File: config.mk
export PLATFORM = ihp-sg13g2
export DESIGN_NAME = mesi_bus_controller
export DESIGN_NICKNAME = d
export VERILOG_FILES = /design/src/rtl/mesi_bus_controller.sv
export SDC_FILE = /design/constraint.sdc
export NUM_CORES = 1
export LEC_CHECK = 0
export BUFFER_PORTS_ARGS = -buffer_cell sg13g2_buf_2
export CAP_MARGIN = 20
export CORE_MARGIN = 24
export CORE_UTILIZATION = 53
export CTS_CLUSTER_SIZE = 6
export DETAILED_ROUTE_END_ITERATION = 8
export PLACE_DENSITY = 0.87
export REMOVE_ABC_BUFFERS = 1
export SYNTH_ARGS = -nofsm -noshare
export SYNTH_HDL_FRONTEND = slang
export SYNTH_SLANG_ARGS = --single-unit
File: constraint.sdc
create_clock -name Clock -period 1.25 [get_ports Clock]
set_input_delay 0.125 -clock Clock [delete_from_list [all_inputs] [get_ports Clock]]
set_output_delay 0.125 -clock Clock [all_outputs]
set_load 0.05 [all_outputs]
File: src/rtl/mesi_bus_controller.sv
// MESI bus controller: turns miss/upgrade pulses from the MESI machine
// into snooping-bus transactions (arbitrate, write back, issue, wait).
//
// Ports:
//   Clock, ResetN            clock, async active-low reset
//   ReadMiss/WriteMiss/Invalid  one-cycle command pulses
//   WriteBack                dirty-victim qualifier, latched with the miss
//   ReqAddr/VictimAddr/WbData   miss address, victim address and data
//   BusGrant/BusShared/MemAck   arbiter grant, snoop response, mem done
//   BusReq/BusCmd/BusAddr/BusData  bus request and command outputs
//   NoShared                 ~SharedSeen, updated on every completion
//   Busy/Done/Error/ReqDropped  status pulses and levels
module mesi_bus_controller #(
  parameter int ADDR_WIDTH = 8,
  parameter int DATA_WIDTH = 8,
  parameter int TIMEOUT    = 15
) (
  input  logic                  Clock,
  input  logic                  ResetN,
  input  logic                  ReadMiss,
  input  logic                  WriteMiss,
  input  logic                  Invalid,
  input  logic                  WriteBack,
  input  logic [ADDR_WIDTH-1:0] ReqAddr,
  input  logic [ADDR_WIDTH-1:0] VictimAddr,
  input  logic [DATA_WIDTH-1:0] WbData,
  input  logic                  BusGrant,
  input  logic                  BusShared,
  input  logic                  MemAck,
  output logic                  BusReq,
  output logic [2:0]            BusCmd,
  output logic [ADDR_WIDTH-1:0] BusAddr,
  output logic [DATA_WIDTH-1:0] BusData,
  output logic                  NoShared,
  output logic                  Busy,
  output logic                  Done,
  output logic                  Error,
  output logic                  ReqDropped
);

  localparam int CW =
    (TIMEOUT < 3) ? 1 : $clog2(TIMEOUT);
  localparam logic [CW-1:0] CNT_LAST =
    CW'(TIMEOUT - 1);

  localparam logic [2:0] CMD_NONE = 3'b000;
  localparam logic [2:0] CMD_RD   = 3'b001;
  localparam logic [2:0] CMD_RDX  = 3'b010;
  localparam logic [2:0] CMD_UPGR = 3'b011;
  localparam logic [2:0] CMD_WB   = 3'b100;

  typedef enum logic [2:0] {
    S_IDLE,
    S_REQ,
    S_WB,
    S_ISSUE,
    S_WAIT,
    S_DONE
  } state_e;

  state_e                state_q, state_d;
  logic [CW-1:0]         cnt_q, cnt_d;
  logic [2:0]            cmd_q, cmd_d;
  logic                  wb_q;
  logic                  shared_q;
  logic [ADDR_WIDTH-1:0] req_q;
  logic [ADDR_WIDTH-1:0] vic_q;
  logic [DATA_WIDTH-1:0] dat_q;

  logic any_req;
  logic cap;
  logic tmo;
  logic shared_now;
  logic in_timed;

  always_comb begin
    any_req = ReadMiss | WriteMiss | Invalid;
    cap     = (state_q == S_IDLE) & any_req;
    state_d = state_q;
    tmo     = 1'b0;
    cnt_d   = '0;

    // WriteMiss wins, then ReadMiss, then Invalid
    if (WriteMiss)     cmd_d = CMD_RDX;
    else if (ReadMiss) cmd_d = CMD_RD;
    else               cmd_d = CMD_UPGR;

    unique case (state_q)
      S_IDLE: begin
        if (any_req) state_d = S_REQ;
      end
      S_REQ: begin
        if (BusGrant)
          state_d = wb_q ? S_WB : S_ISSUE;
      end
      S_WB: begin
        if (MemAck) begin
          state_d = S_ISSUE;
        end else if (cnt_q == CNT_LAST) begin
          state_d = S_IDLE;
          tmo     = 1'b1;
        end
      end
      S_ISSUE: begin
        state_d = (cmd_q == CMD_UPGR)
                ? S_DONE : S_WAIT;
      end
      S_WAIT: begin
        if (MemAck) begin
          state_d = S_DONE;
        end else if (cnt_q == CNT_LAST) begin
          state_d = S_IDLE;
          tmo     = 1'b1;
        end
      end
      S_DONE: begin
        state_d = S_IDLE;
      end
      default: begin
        state_d = S_IDLE;
      end
    endcase

    // counter restarts on every entry into WB or WAIT
    in_timed = (state_q == S_WB)
             | (state_q == S_WAIT);
    if (in_timed && state_d == state_q)
      cnt_d = cnt_q + 1'b1;

    shared_now = BusShared &
      ((state_q == S_ISSUE) |
       (state_q == S_WAIT));
  end

  always_ff @(posedge Clock or negedge ResetN) begin
    if (!ResetN) begin
      state_q    <= S_IDLE;
      cnt_q      <= '0;
      cmd_q      <= CMD_NONE;
      wb_q       <= 1'b0;
      shared_q   <= 1'b0;
      req_q      <= '0;
      vic_q      <= '0;
      dat_q      <= '0;
      BusReq     <= 1'b0;
      BusCmd     <= CMD_NONE;
      BusAddr    <= '0;
      BusData    <= '0;
      NoShared   <= 1'b0;
      Busy       <= 1'b0;
      Done       <= 1'b0;
      Error      <= 1'b0;
      ReqDropped <= 1'b0;
    end else begin
      state_q <= state_d;
      cnt_q   <= cnt_d;

      if (cap) begin
        cmd_q    <= cmd_d;
        wb_q     <= WriteBack;
        req_q    <= ReqAddr;
        vic_q    <= VictimAddr;
        dat_q    <= WbData;
        shared_q <= 1'b0;
      end else if (shared_now) begin
        shared_q <= 1'b1;
      end

      BusReq <= (state_d == S_REQ)
              | (state_d == S_WB)
              | (state_d == S_ISSUE)
              | (state_d == S_WAIT);

      unique case (state_d)
        S_WB: begin
          BusCmd  <= CMD_WB;
          BusAddr <= vic_q;
          BusData <= dat_q;
        end
        S_ISSUE: begin
          BusCmd  <= cmd_q;
          BusAddr <= req_q;
          BusData <= '0;
        end
        S_WAIT: begin
          BusCmd  <= CMD_NONE;
          BusAddr <= req_q;
          BusData <= '0;
        end
        default: begin
          BusCmd  <= CMD_NONE;
          BusAddr <= '0;
          BusData <= '0;
        end
      endcase

      Busy       <= (state_d != S_IDLE);
      Done       <= (state_d == S_DONE);
      Error      <= tmo;
      ReqDropped <= any_req &
                    (state_q != S_IDLE);

      // fold in the snoop seen on the completing edge
      if (state_d == S_DONE)
        NoShared <= ~(shared_q | shared_now);
    end
  end

endmodule

==> metrics, run 1 <==
post-synthesis cell type count=28; CP Class=reg -> reg; # diodes=0; synthesized area=around 4400 sq um; dpl hpwl=5934 microns; register area share after synthesis=approximately two thirds; largest net degree at the start of global routing=17; HP Class=in -> reg; Simple-Gate Fraction of Synth Area=between 10% and 20%; Area Growth Syn to Fin=33.14%; Synth Flop Type=dfrbpq_1; Initial Utilization=a little under three fifths; final non-filler cell total=around 320; Final ANT Viol Nets=0; Vias/cell=about 5.5; CTS tree=built; status=finished with violations; Synth top area share=66.69%; hold path endpoint=shared_q; max-cap check violation count=0; Starting DRT DRC Count=slightly below 80; area of the core=7887 sq um; Site Rows=23; CTS buffer count=17; clk slew on worst S/H paths=roughly 0.03 ns; initial antenna violation count=0; hold path depth=3; slew margin rel.=slightly above 90%; total gr overflow=0; # nets final=around 350; top post-synthesis cells by area=dfrbpq_1, mux2_1, o21ai_1; r2r worst-path depth=7; root buf cell=buf_4; syn avg cell area=22.37 sq um; crit path time final=1.152 ns; DRT Pass-1 Iters=4; Max Buffers Root-to-Sink=2; IO Port Bufs=57; Final Skew=0.002375 ns; total negative setup slack=0 ns; final period utilization=92.16%; first-pass GRT wire length=approximately 13,000 microns; crit end category=flop; Vias=1,780; VDD IR max=~7.6 mV; PwrDens=between 1000 and 1500 nW/um^2; Final Hold Fails=0; final setup vio count=0; Setup crit start kind=flop; failing checks=max-fanout violations; largest family of logic cells by synthesized area=simple AND/OR/NAND/NOR gates; required time at the worst-slack endpoint=~1.5 ns; #FFs+latches synth=60; mux share of post-synthesis cell area=about 7.4%; Well-Tap Cells=0; worst-skew pair later-pin latency=0.32 ns; GRT Util Overall=under 10%; CTS H-tree depth=4; Mapped Cells=197; GP Congestion=~0.53; startpoint of the worst hold path=BusShared; Die H=around 140 microns; r2r startpoint=state_q[1]; fmax=between 800 and 900 MHz; Max FO, Critical Path=8; largest area contributor in the netlist=dfrbpq_1; vias in the first global route=about 1,900; max-fanout violation count=1; placed cells=between 200 and 300; layout cell share with drive strength beyond 1=28.35%; CTS Sinks=60; Yosys warnings=1; reg2reg end=BusAddr[3]; Die ar.=around 19,000 sq um; xor/xnor share of the synthesized area=under 10%; # IOs=between 50 and 60; critical path data arrival time=between 1 and 1.5 ns; r2r setup slk=slightly below 0.1 ns; wire length per cell=25.42 microns; DRC Markers=0; Slew Viols, Final=0; DIE WIDTH=139.2 microns; Total Routed Length=8160 microns; Compound-Gate Fraction of Synth Area=about 5.8%; Worst-Margin Slew=0.2232 ns; Leak Pwr=177.9 nW
==> report_power, final <==
group / switching, mW / total, mW / internal, mW
registers: 0.228 / 3.93 / 3.70
logic: 1.18 / 2.06 / 0.874
clock network: 0.519 / 1.49 / 0.970
total: 1.93 / 7.47 / 5.54
==> cell families (layout without fill, tap and decap cells) <==
group / count (synthesis) / in the layout
xor gates and xnor gates: 4 / 4
muxes: 18 / 18
and+or+nand+nor: 69 / 69
buffers and inverters: 19 / 143
DFF: 60 / 60
AOI/OAI and AO/OA: 27 / 27
==> synthesized netlist by cell type (2+ instances only) <==
library cell   n
a21oi_1        5
and2_1        17
and3_1         2
buf_2          3
buf_4          2
buf_8          4
dfrbpq_1      60
inv_1         10
mux2_1        18
nand2_1       22
nand2b_1       3
nand3_1        2
nand3b_1       3
nor2_1         8
nor2b_1        4
nor3_2         2
o21ai_1       19
xnor2_1        3
==> per-layer routing <==
layer	part of all wire (%)	vias to the layer above	global-route usage, %	wire length [microns]
Metal2	55	810	15.24	4525
Metal3	44	18	9.721	3553
Metal5	0	-	0	0
Metal4	0.99	0	0.02374	81
Metal1	-	952	-	-
==> layout by cell type, fill, tap and decap left out <==
master         synthesis  routed
a21o_1                 1       1
a21oi_1                5       5
a221oi_1               1       1
a22oi_1                1       1
and2_1                17      17
and3_1                 2       2
and4_1                 1       1
buf_1                  0      18
buf_2                  3      65
buf_4                  2       3
buf_8                  4      16
dfrbpq_1              60      58
dfrbpq_2               0       2
dlygate4sd3_1          0      27
inv_1                 10      14
mux2_1                18      18
nand2_1               22      22
nand2b_1               3       3
nand3_1                2       2
nand3b_1               3       3
nand4_1                1       1
nor2_1                 8       7
nor2_2                 1       2
nor2b_1                4       4
nor2b_2                1       1
nor3_1                 1       1
nor3_2                 2       2
o21ai_1               19      19
or4_1                  1       1
xnor2_1                3       3
xor2_1                 1       1
==> worst max-delay path by stage <==
stage	from	to	slack, ns	depth (start not counted)
2_1_floorplan	state_q[1]	BusAddr[0]	-0.32	5
3_3_place_gp	state_q[0]	BusData[3]	0.09	6
3_5_place_dp	state_q[0]	BusData[3]	0.02	6
4_1_cts	state_q[0]	BusData[3]	0.004	6
5_1_grt	state_q[1]	BusAddr[0]	-0.003	7
6_report	state_q[1]	BusAddr[3]	0.1	7
==> state kept, by name, indices dropped and copies added (netlist names), 3 cells and up <==
register	cells
BusAddr	8
BusCmd	3
BusData	8
cnt_q	4
dat_q	8
req_q	8
state_q	3
vic_q	8
==> worst max-delay path, stage by stage, from the launching register on <==
cell      delay [ns]
dfrbpq_2        0.22
nand2b_1        0.09
o21ai_1         0.10
a221oi_1        0.26
buf_2           0.16
buf_2           0.11
nand2_1         0.06
o21ai_1         0.04
==> what timing repair did <==
item	in CTS	in global routing
endpoints found under the hold margin	25	4
gates resized for setup	0	6
endpoints found under the setup margin	1	15
pin swaps	1	1
cloned	0	0
hold buffers	25	2
setup buffers	0	2
==> cell type report <==
cell class / instances / area (sq um)
clock buffers: 17 / 391.9
clock inverters: 4 / 21.77
fillers: 316 / 2019
inverters: 10 / 54.43
multi-input cells: 118 / 1266
flip-flops and latches: 60 / 2943
repair buffers: 112 / 1190
==> through the flow <==
stage | hold WS, ns | setup WS, ns | util, % | power (mW) | area [sq um]
floorplan | 0.1972 | -0.3153 | - | 5.238 | 4257
global placement | 0.2558 | 0.08538 | 63.17 | 5.824 | 4982
detailed placement | 0.2625 | 0.01543 | 63.17 | 5.910 | 4982
CTS | 0.002694 | 0.004085 | 73.59 | 7.467 | 5804
global route | 0.009292 | -0.003419 | 74.40 | 7.842 | 5868
finish | 0.01773 | 0.09797 | 74.40 | 7.474 | 5868
No activity file was read; power rests on OpenSTA's default activity.
==> run 2, diff against run 1 <==
--- a/config.mk
+++ b/config.mk
@@ -13,6 +13,7 @@
 export DETAILED_ROUTE_END_ITERATION = 8
 export PLACE_DENSITY = 0.87
 export REMOVE_ABC_BUFFERS = 1
+export SETUP_SLACK_MARGIN = 0.15
 export SYNTH_ARGS = -nofsm -noshare
 export SYNTH_HDL_FRONTEND = slang
 export SYNTH_SLANG_ARGS = --single-unit
==> metrics, run 2 (same netlist as run 1, synthesis figures left out) <==
dpl hpwl=5934 microns (unchanged); final setup vio count=0 (unchanged); total gr overflow=0 (unchanged); # IOs=58 (unchanged); clock share of power=19.0% (-0.9 points); hold path depth=3 (unchanged); Die ar.=19,370 sq um (unchanged); initial antenna violation count=0 (unchanged); Vias=1,937 (+8.8%); status=finished with violations; VDD IR max=9.888 mV (+30%); Final Hold Fails=0 (unchanged); DRC Markers=0 (unchanged); root buf cell=buf_4; worst-skew pair later-pin latency=0.32 ns (about the same); Area Growth Syn to Fin=40.43%; IO Port Bufs=57 (unchanged); max-cap check violation count=0 (unchanged); Total Routed Length=9296 microns (+14%); HP Class=in -> reg; # nets final=370 (+5.1%); DRT Pass-1 Iters=4 (unchanged); crit end category=flop; Max Buffers Root-to-Sink=2 (unchanged); required time at the worst-slack endpoint=1.45 ns (about the same); Leak Pwr=169.4 nW (-4.8%); final period utilization=94.75% (+2.6 points); Min Hold Slack=0.01975 ns (+0.002024 ns); Final Skew=0.004139 ns (+0.001764 ns); failing checks=max-fanout violations; Starting DRT DRC Count=113 (+47%); DIE WIDTH=139.2 microns (unchanged); CTS tree=built; combinational share of power=31.7% (+4.2 points); layout cell share with drive strength beyond 1=32.45% (+4.1 points); hold path endpoint=shared_q; Worst path max stage delay=0.23 ns (-0.03 ns); RSZ-0062 raised after global routing=true; Vias/cell=5.714 (+3.0%); reg2reg end=BusAddr[1]; Well-Tap Cells=0 (unchanged); Site Rows=23 (unchanged); most common cell after layout, fill and taps aside=buf_2; Final ANT Viol Nets=0 (unchanged); CTS buffer count=17 (unchanged); internal power=5.864 mW (+5.8%); sequential share of power=49.3% (-3.2 points); area of the core=7887 sq um (unchanged); WP buf/inv=2 (unchanged); Worst-Margin Slew=0.2375 ns (+0.01435 ns); Die H=139.2 microns (unchanged); Setup crit start kind=flop; CTS Sinks=60 (unchanged); GP Congestion=0.5316 (unchanged); CP delay by family, top=simple AND/OR/NAND/NOR gates; Place WS=0.01543 ns (unchanged); CTS H-tree depth=4 (unchanged); vias in the first global route=1,905 (+1.5%); wire length per cell=27.42 microns (+7.9%); most used cells in the layout excluding fill and tap cells=buf_2, dfrbpq_1, buf_1; slew margin rel.=90.53% (-0.57 points); Max FO, Critical Path=8 (unchanged); max-fanout violation count=1 (unchanged); Slew Viols, Final=0 (unchanged); r2r setup slk=0.07 ns (-0.03 ns); critical path data arrival time=1.38 ns (+0.03 ns); fmax=844.4 MHz (-2.7%); GRT Util Overall=6.429% (+0.34 points); Initial Utilization=55.88% (unchanged); clk slew on worst S/H paths=0.03 ns (about the same); CP max stage cell=dfrbpq_2; worst path cell trace=buf_2 > nor2_2 > and3_2 > or4_1 > a22oi_1 > buf_4 > o21ai_1; worst setup margin=0.06568 ns (-0.03229 ns); r2r worst-path depth=7 (unchanged); PwrDens=1291 nW/um^2 (+1.4%); # diodes=0 (unchanged); largest net degree at the start of global routing=17 (unchanged); first-pass GRT wire length=13,200 microns (+5.0%); startpoint of the worst hold path=BusShared; CP Class=reg -> reg; Sw Share=26.61% (+0.78 points); r2r startpoint=state_q[1]; crit path time final=1.184 ns (+0.03229 ns); Sw Pwr=2.126 mW (+10%)
## run 2: routing by layer
metal / vias up / track usage [%] / wire [microns]
Metal1: 992 / - / -
Metal2: 857 / 16.41 / 5140
Metal3: 84 / 9.721 / 3670
Metal4: 4 / 0.4274 / 465
Metal5: - / 0 / 20
## run 2: worst register-to-register path, stage delays in order (launching register included)
cell      delay [ns]
dfrbpq_2        0.23
buf_2           0.11
nor2_2          0.04
and3_2          0.11
or4_1           0.23
a22oi_1         0.09
buf_4           0.15
o21ai_1         0.09
## run 2: what timing repair did
item | 4_1_cts | 5_1_grt
hold buffers | 25 | 2
gates cloned | 0 | 0
setup buffers | 5 | 15
setup endpoints to repair | 37 | 44
resized for setup | 10 | 25
pin swaps | 4 | 10
hold endpoints to repair | 25 | 4
## run 2: worst max-delay path by stage
stage / startpoint / endpoint / slack, ns / depth (start not counted)
6_report: state_q[1] / BusAddr[1] / 0.07 / 7
3_3_place_gp: state_q[0] / BusData[3] / 0.09 / 6
5_1_grt: state_q[1] / BusAddr[1] / -0.008 / 7
2_1_floorplan: state_q[1] / BusAddr[0] / -0.32 / 5
4_1_cts: state_q[1] / BusAddr[7] / 0.14 / 7
3_5_place_dp: state_q[0] / BusData[3] / 0.02 / 6
## run 2: power by group through the flow
| stage | sequential [mW] | combinational (mW) | clock [mW] |
|---|---|---|---|
| after global routing | 4.00 | 2.70 | 1.63 |
| after global placement | 3.91 | 1.91 | 0 |
| final | 3.94 | 2.53 | 1.52 |
| after CTS | 3.93 | 2.12 | 1.51 |
| after floorplan | 4.35 | 0.890 | 0 |
| after detailed placement | 3.94 | 1.97 | 0 |
## run 2: final cells by class
class / count / area (sq um)
Clock inverter: 4 / 21.77
Sequential cell: 60 / 2945
Inverter: 10 / 54.43
Clock buffer: 17 / 391.9
Multi-Input combinational cell: 118 / 1297
Fill cell: 278 / 1698
Timing Repair Buffer: 130 / 1479
## run 2: per-stage QoR
step / instances / setup TNS (ns) / cell area, sq um / total power, mW / utilization, %
after floorplan: 188 / -5.660 / 4257 / 5.238 / -
after global placement: 271 / 0 / 4982 / 5.824 / 63.17
after detailed placement: 271 / 0 / 4982 / 5.910 / 63.17
after CTS: 322 / 0 / 5880 / 7.558 / 74.56
after global routing: 339 / -0.007512 / 6189 / 8.329 / 78.47
final: 339 / 0 / 6189 / 7.990 / 78.47
==> run 3, diff against run 2 <==
--- a/config.mk
+++ b/config.mk
@@ -8,10 +8,11 @@
 export BUFFER_PORTS_ARGS = -buffer_cell sg13g2_buf_2
 export CAP_MARGIN = 20
 export CORE_MARGIN = 24
-export CORE_UTILIZATION = 53
+export CORE_UTILIZATION = 55
+export CTS_BUF_LIST = sg13g2_buf_4
 export CTS_CLUSTER_SIZE = 6
 export DETAILED_ROUTE_END_ITERATION = 8
-export PLACE_DENSITY = 0.87
+export PLACE_DENSITY = 0.89
 export REMOVE_ABC_BUFFERS = 1
 export SETUP_SLACK_MARGIN = 0.15
 export SYNTH_ARGS = -nofsm -noshare
==> metrics, run 3 (same netlist as run 1, synthesis figures left out) <==
status=finished with violations; failing checks=max-fanout violations; Initial Utilization=56.78% (+0.90 points); DRC Markers=0 (unchanged); # nets final=350 (-5.4%); largest net degree at the start of global routing=17 (unchanged); combinational share of power=34.0% (+2.3 points); Slew Viols, Final=0 (unchanged); Final Hold Fails=0 (unchanged); CTS tree=built; slew margin rel.=90.94% (+0.41 points); max-cap check violation count=0 (unchanged); VDD IR max=11.87 mV (+20%); RSZ-0062 raised after global routing=true; Critical Path Source=state_q[1]; CP max stage cell=dfrbpq_2; critical path data arrival time=1.34 ns (-0.04 ns); Setup crit start kind=flop; clk slew on worst S/H paths=0.04 ns (about the same); dpl hpwl=5747 microns (-3.2%); Final ANT Viol Nets=0 (unchanged); Metal4 Resource Use GR=0% (-0.43 points); fmax=834.7 MHz (-1.1%); Starting DRT DRC Count=112 (-0.88%); CTS Sinks=60 (unchanged); GR peak layer=Metal2; most used cells in the layout excluding fill and tap cells=buf_2, dfrbpq_1, buf_1; IO Port Bufs=57 (unchanged); most common cell after layout, fill and taps aside=buf_2; Total Routed Length=8324 microns (-10%); internal power=5.392 mW (-8.0%); Site Rows=23 (unchanged); DIE WIDTH=137.5 microns (-1.2%); Worst-Margin Slew=0.2272 ns (-0.01037 ns); CP Class=reg -> reg; final design area excluding fillers=5741 sq um (-7.2%); GP Congestion=0.5323 (+0.13%); initial antenna violation count=0 (unchanged); Post-Place Cell Area=5026 sq um (+0.87%); Area Growth Syn to Fin=30.26%; Die ar.=18,910 sq um (-2.4%); DRT Pass-1 Iters=4 (unchanged); vias in the first global route=1,829 (-4.0%); worst-skew pair later-pin latency=0.28 ns (-0.04 ns); Vias=1,834 (-5.3%); # diodes=0 (unchanged); CP delay by family, top=compound AO/OA/AOI/OAI gates; Sw Pwr=1.961 mW (-7.7%); # IOs=58 (unchanged); area of the core=7762 sq um (-1.6%); HP Class=in -> async; crit end category=flop; Worst path max stage delay=0.21 ns (-0.02 ns); GRT Util Overall=5.792% (-0.64 points); crit path time final=1.198 ns (+0.01366 ns); root buf cell=buf_4; Max FO, Critical Path=8 (unchanged); Max Buffers Root-to-Sink=2 (unchanged); critical path's most frequent cell=o21ai_1; wire length per cell=26.09 microns (-4.8%); sequential share of power=53.3% (+4.0 points); # fillers=310 (+12%); clock share of power=12.8% (-6.2 points); worst path cell trace=buf_8 > buf_2 > nor2_2 > nand2_1 > o21ai_1 > a22oi_1 > buf_4 > o21ai_1; Sw Share=26.67% (+0.065 points); r2r startpoint=state_q[1]; first-pass GRT wire length=11,940 microns (-9.5%); layout cell share with drive strength beyond 1=32.60% (+0.15 points); CTS buffer count=17 (unchanged); Well-Tap Cells=0 (unchanged); PwrDens=1281 nW/um^2 (-0.77%); max-fanout violation count=1 (unchanged); Die H=137.5 microns (-1.2%); required time at the worst-slack endpoint=1.39 ns (-0.06 ns); Metal3 Use GR=8.700% (-1.0 points); Final Skew=0.006950 ns (+0.002811 ns); CTS H-tree depth=4 (unchanged); Total Power=7.354 mW (-8.0%); total gr overflow=0 (unchanged); global-route track usage on Metal2=15.25% (-1.2 points); Vias/cell=5.749 (+0.62%); Leak Pwr=175.8 nW (+3.8%); final period utilization=95.84% (+1.1 points); final setup vio count=0 (unchanged); WP buf/inv=3 (+1)
-- run 3: changes by cell type in the layout (fill, tap and decap cells not counted), sizes merged --
cell         delta
buf             -1
dlygate4sd3    -19
-- run 3: power by group through the flow --
| stage | Clock, mW | Sequential [mW] | Combinational (mW) |
|---|---|---|---|
| after global placement | 0 | 3.90 | 2.00 |
| after global routing | 1.04 | 3.97 | 2.70 |
| after detailed placement | 0 | 3.93 | 2.04 |
| after CTS | 0.947 | 3.90 | 2.17 |
| final | 0.939 | 3.92 | 2.50 |
| after floorplan | 0 | 4.35 | 0.890 |
-- run 3: timing repair --
action | in CTS | in global routing
setup endpoints to repair | 44 | 47
hold buffers | 3 | 5
setup buffers | 6 | 12
resized for setup | 11 | 12
hold endpoints to repair | 3 | 5
pin swaps | 1 | 6
-- run 3: through the flow --
stage / util (%) / setup TNS (ns) / instances / worst slack [ns] / hold slack [ns]
CTS: 70.15 / 0 / 302 / 0.1402 / 0.001990
global placement: 64.75 / 0 / 272 / 0.09988 / 0.2554
global route: 73.96 / -0.06271 / 319 / -0.02205 / 0.002661
floorplan: - / -5.660 / 188 / -0.3153 / 0.1972
detailed placement: 64.75 / 0 / 272 / 0.05254 / 0.2632
finish: 73.96 / 0 / 319 / 0.05202 / 0.02965
-- run 3: layout make-up --
cell class	count	area (sq um)	area share, %
clock buffers	17	246.8	4.298
clock inverters	4	21.77	0.3793
inverters	10	54.43	0.9482
multi-input cells	118	1286	22.41
flip-flops and latches	60	2943	51.26
repair buffers	110	1188	20.70
-- run 3: final timing paths --
path / depth (start not counted) / slack [ns] / to
setup / recovery: 8 / 0.05 / BusAddr[2]
hold / removal: 1 / 0.03 / state_q[1]
setup reg to reg: 8 / 0.05 / BusAddr[2]
hold reg to reg: 1 / 0.27 / BusData[3]
max in group asynchronous: 3 / 0.78 / BusData[2]
min in group Clock: 3 / 0.03 / req_q[6]
-- run 3: layer usage --
metal,wire [microns],vias up,part of all wire (%)
Metal1,-,949,-
Metal2,4505,826,54
Metal4,377,0,4.5
Metal5,0,-,0
Metal3,3442,59,41
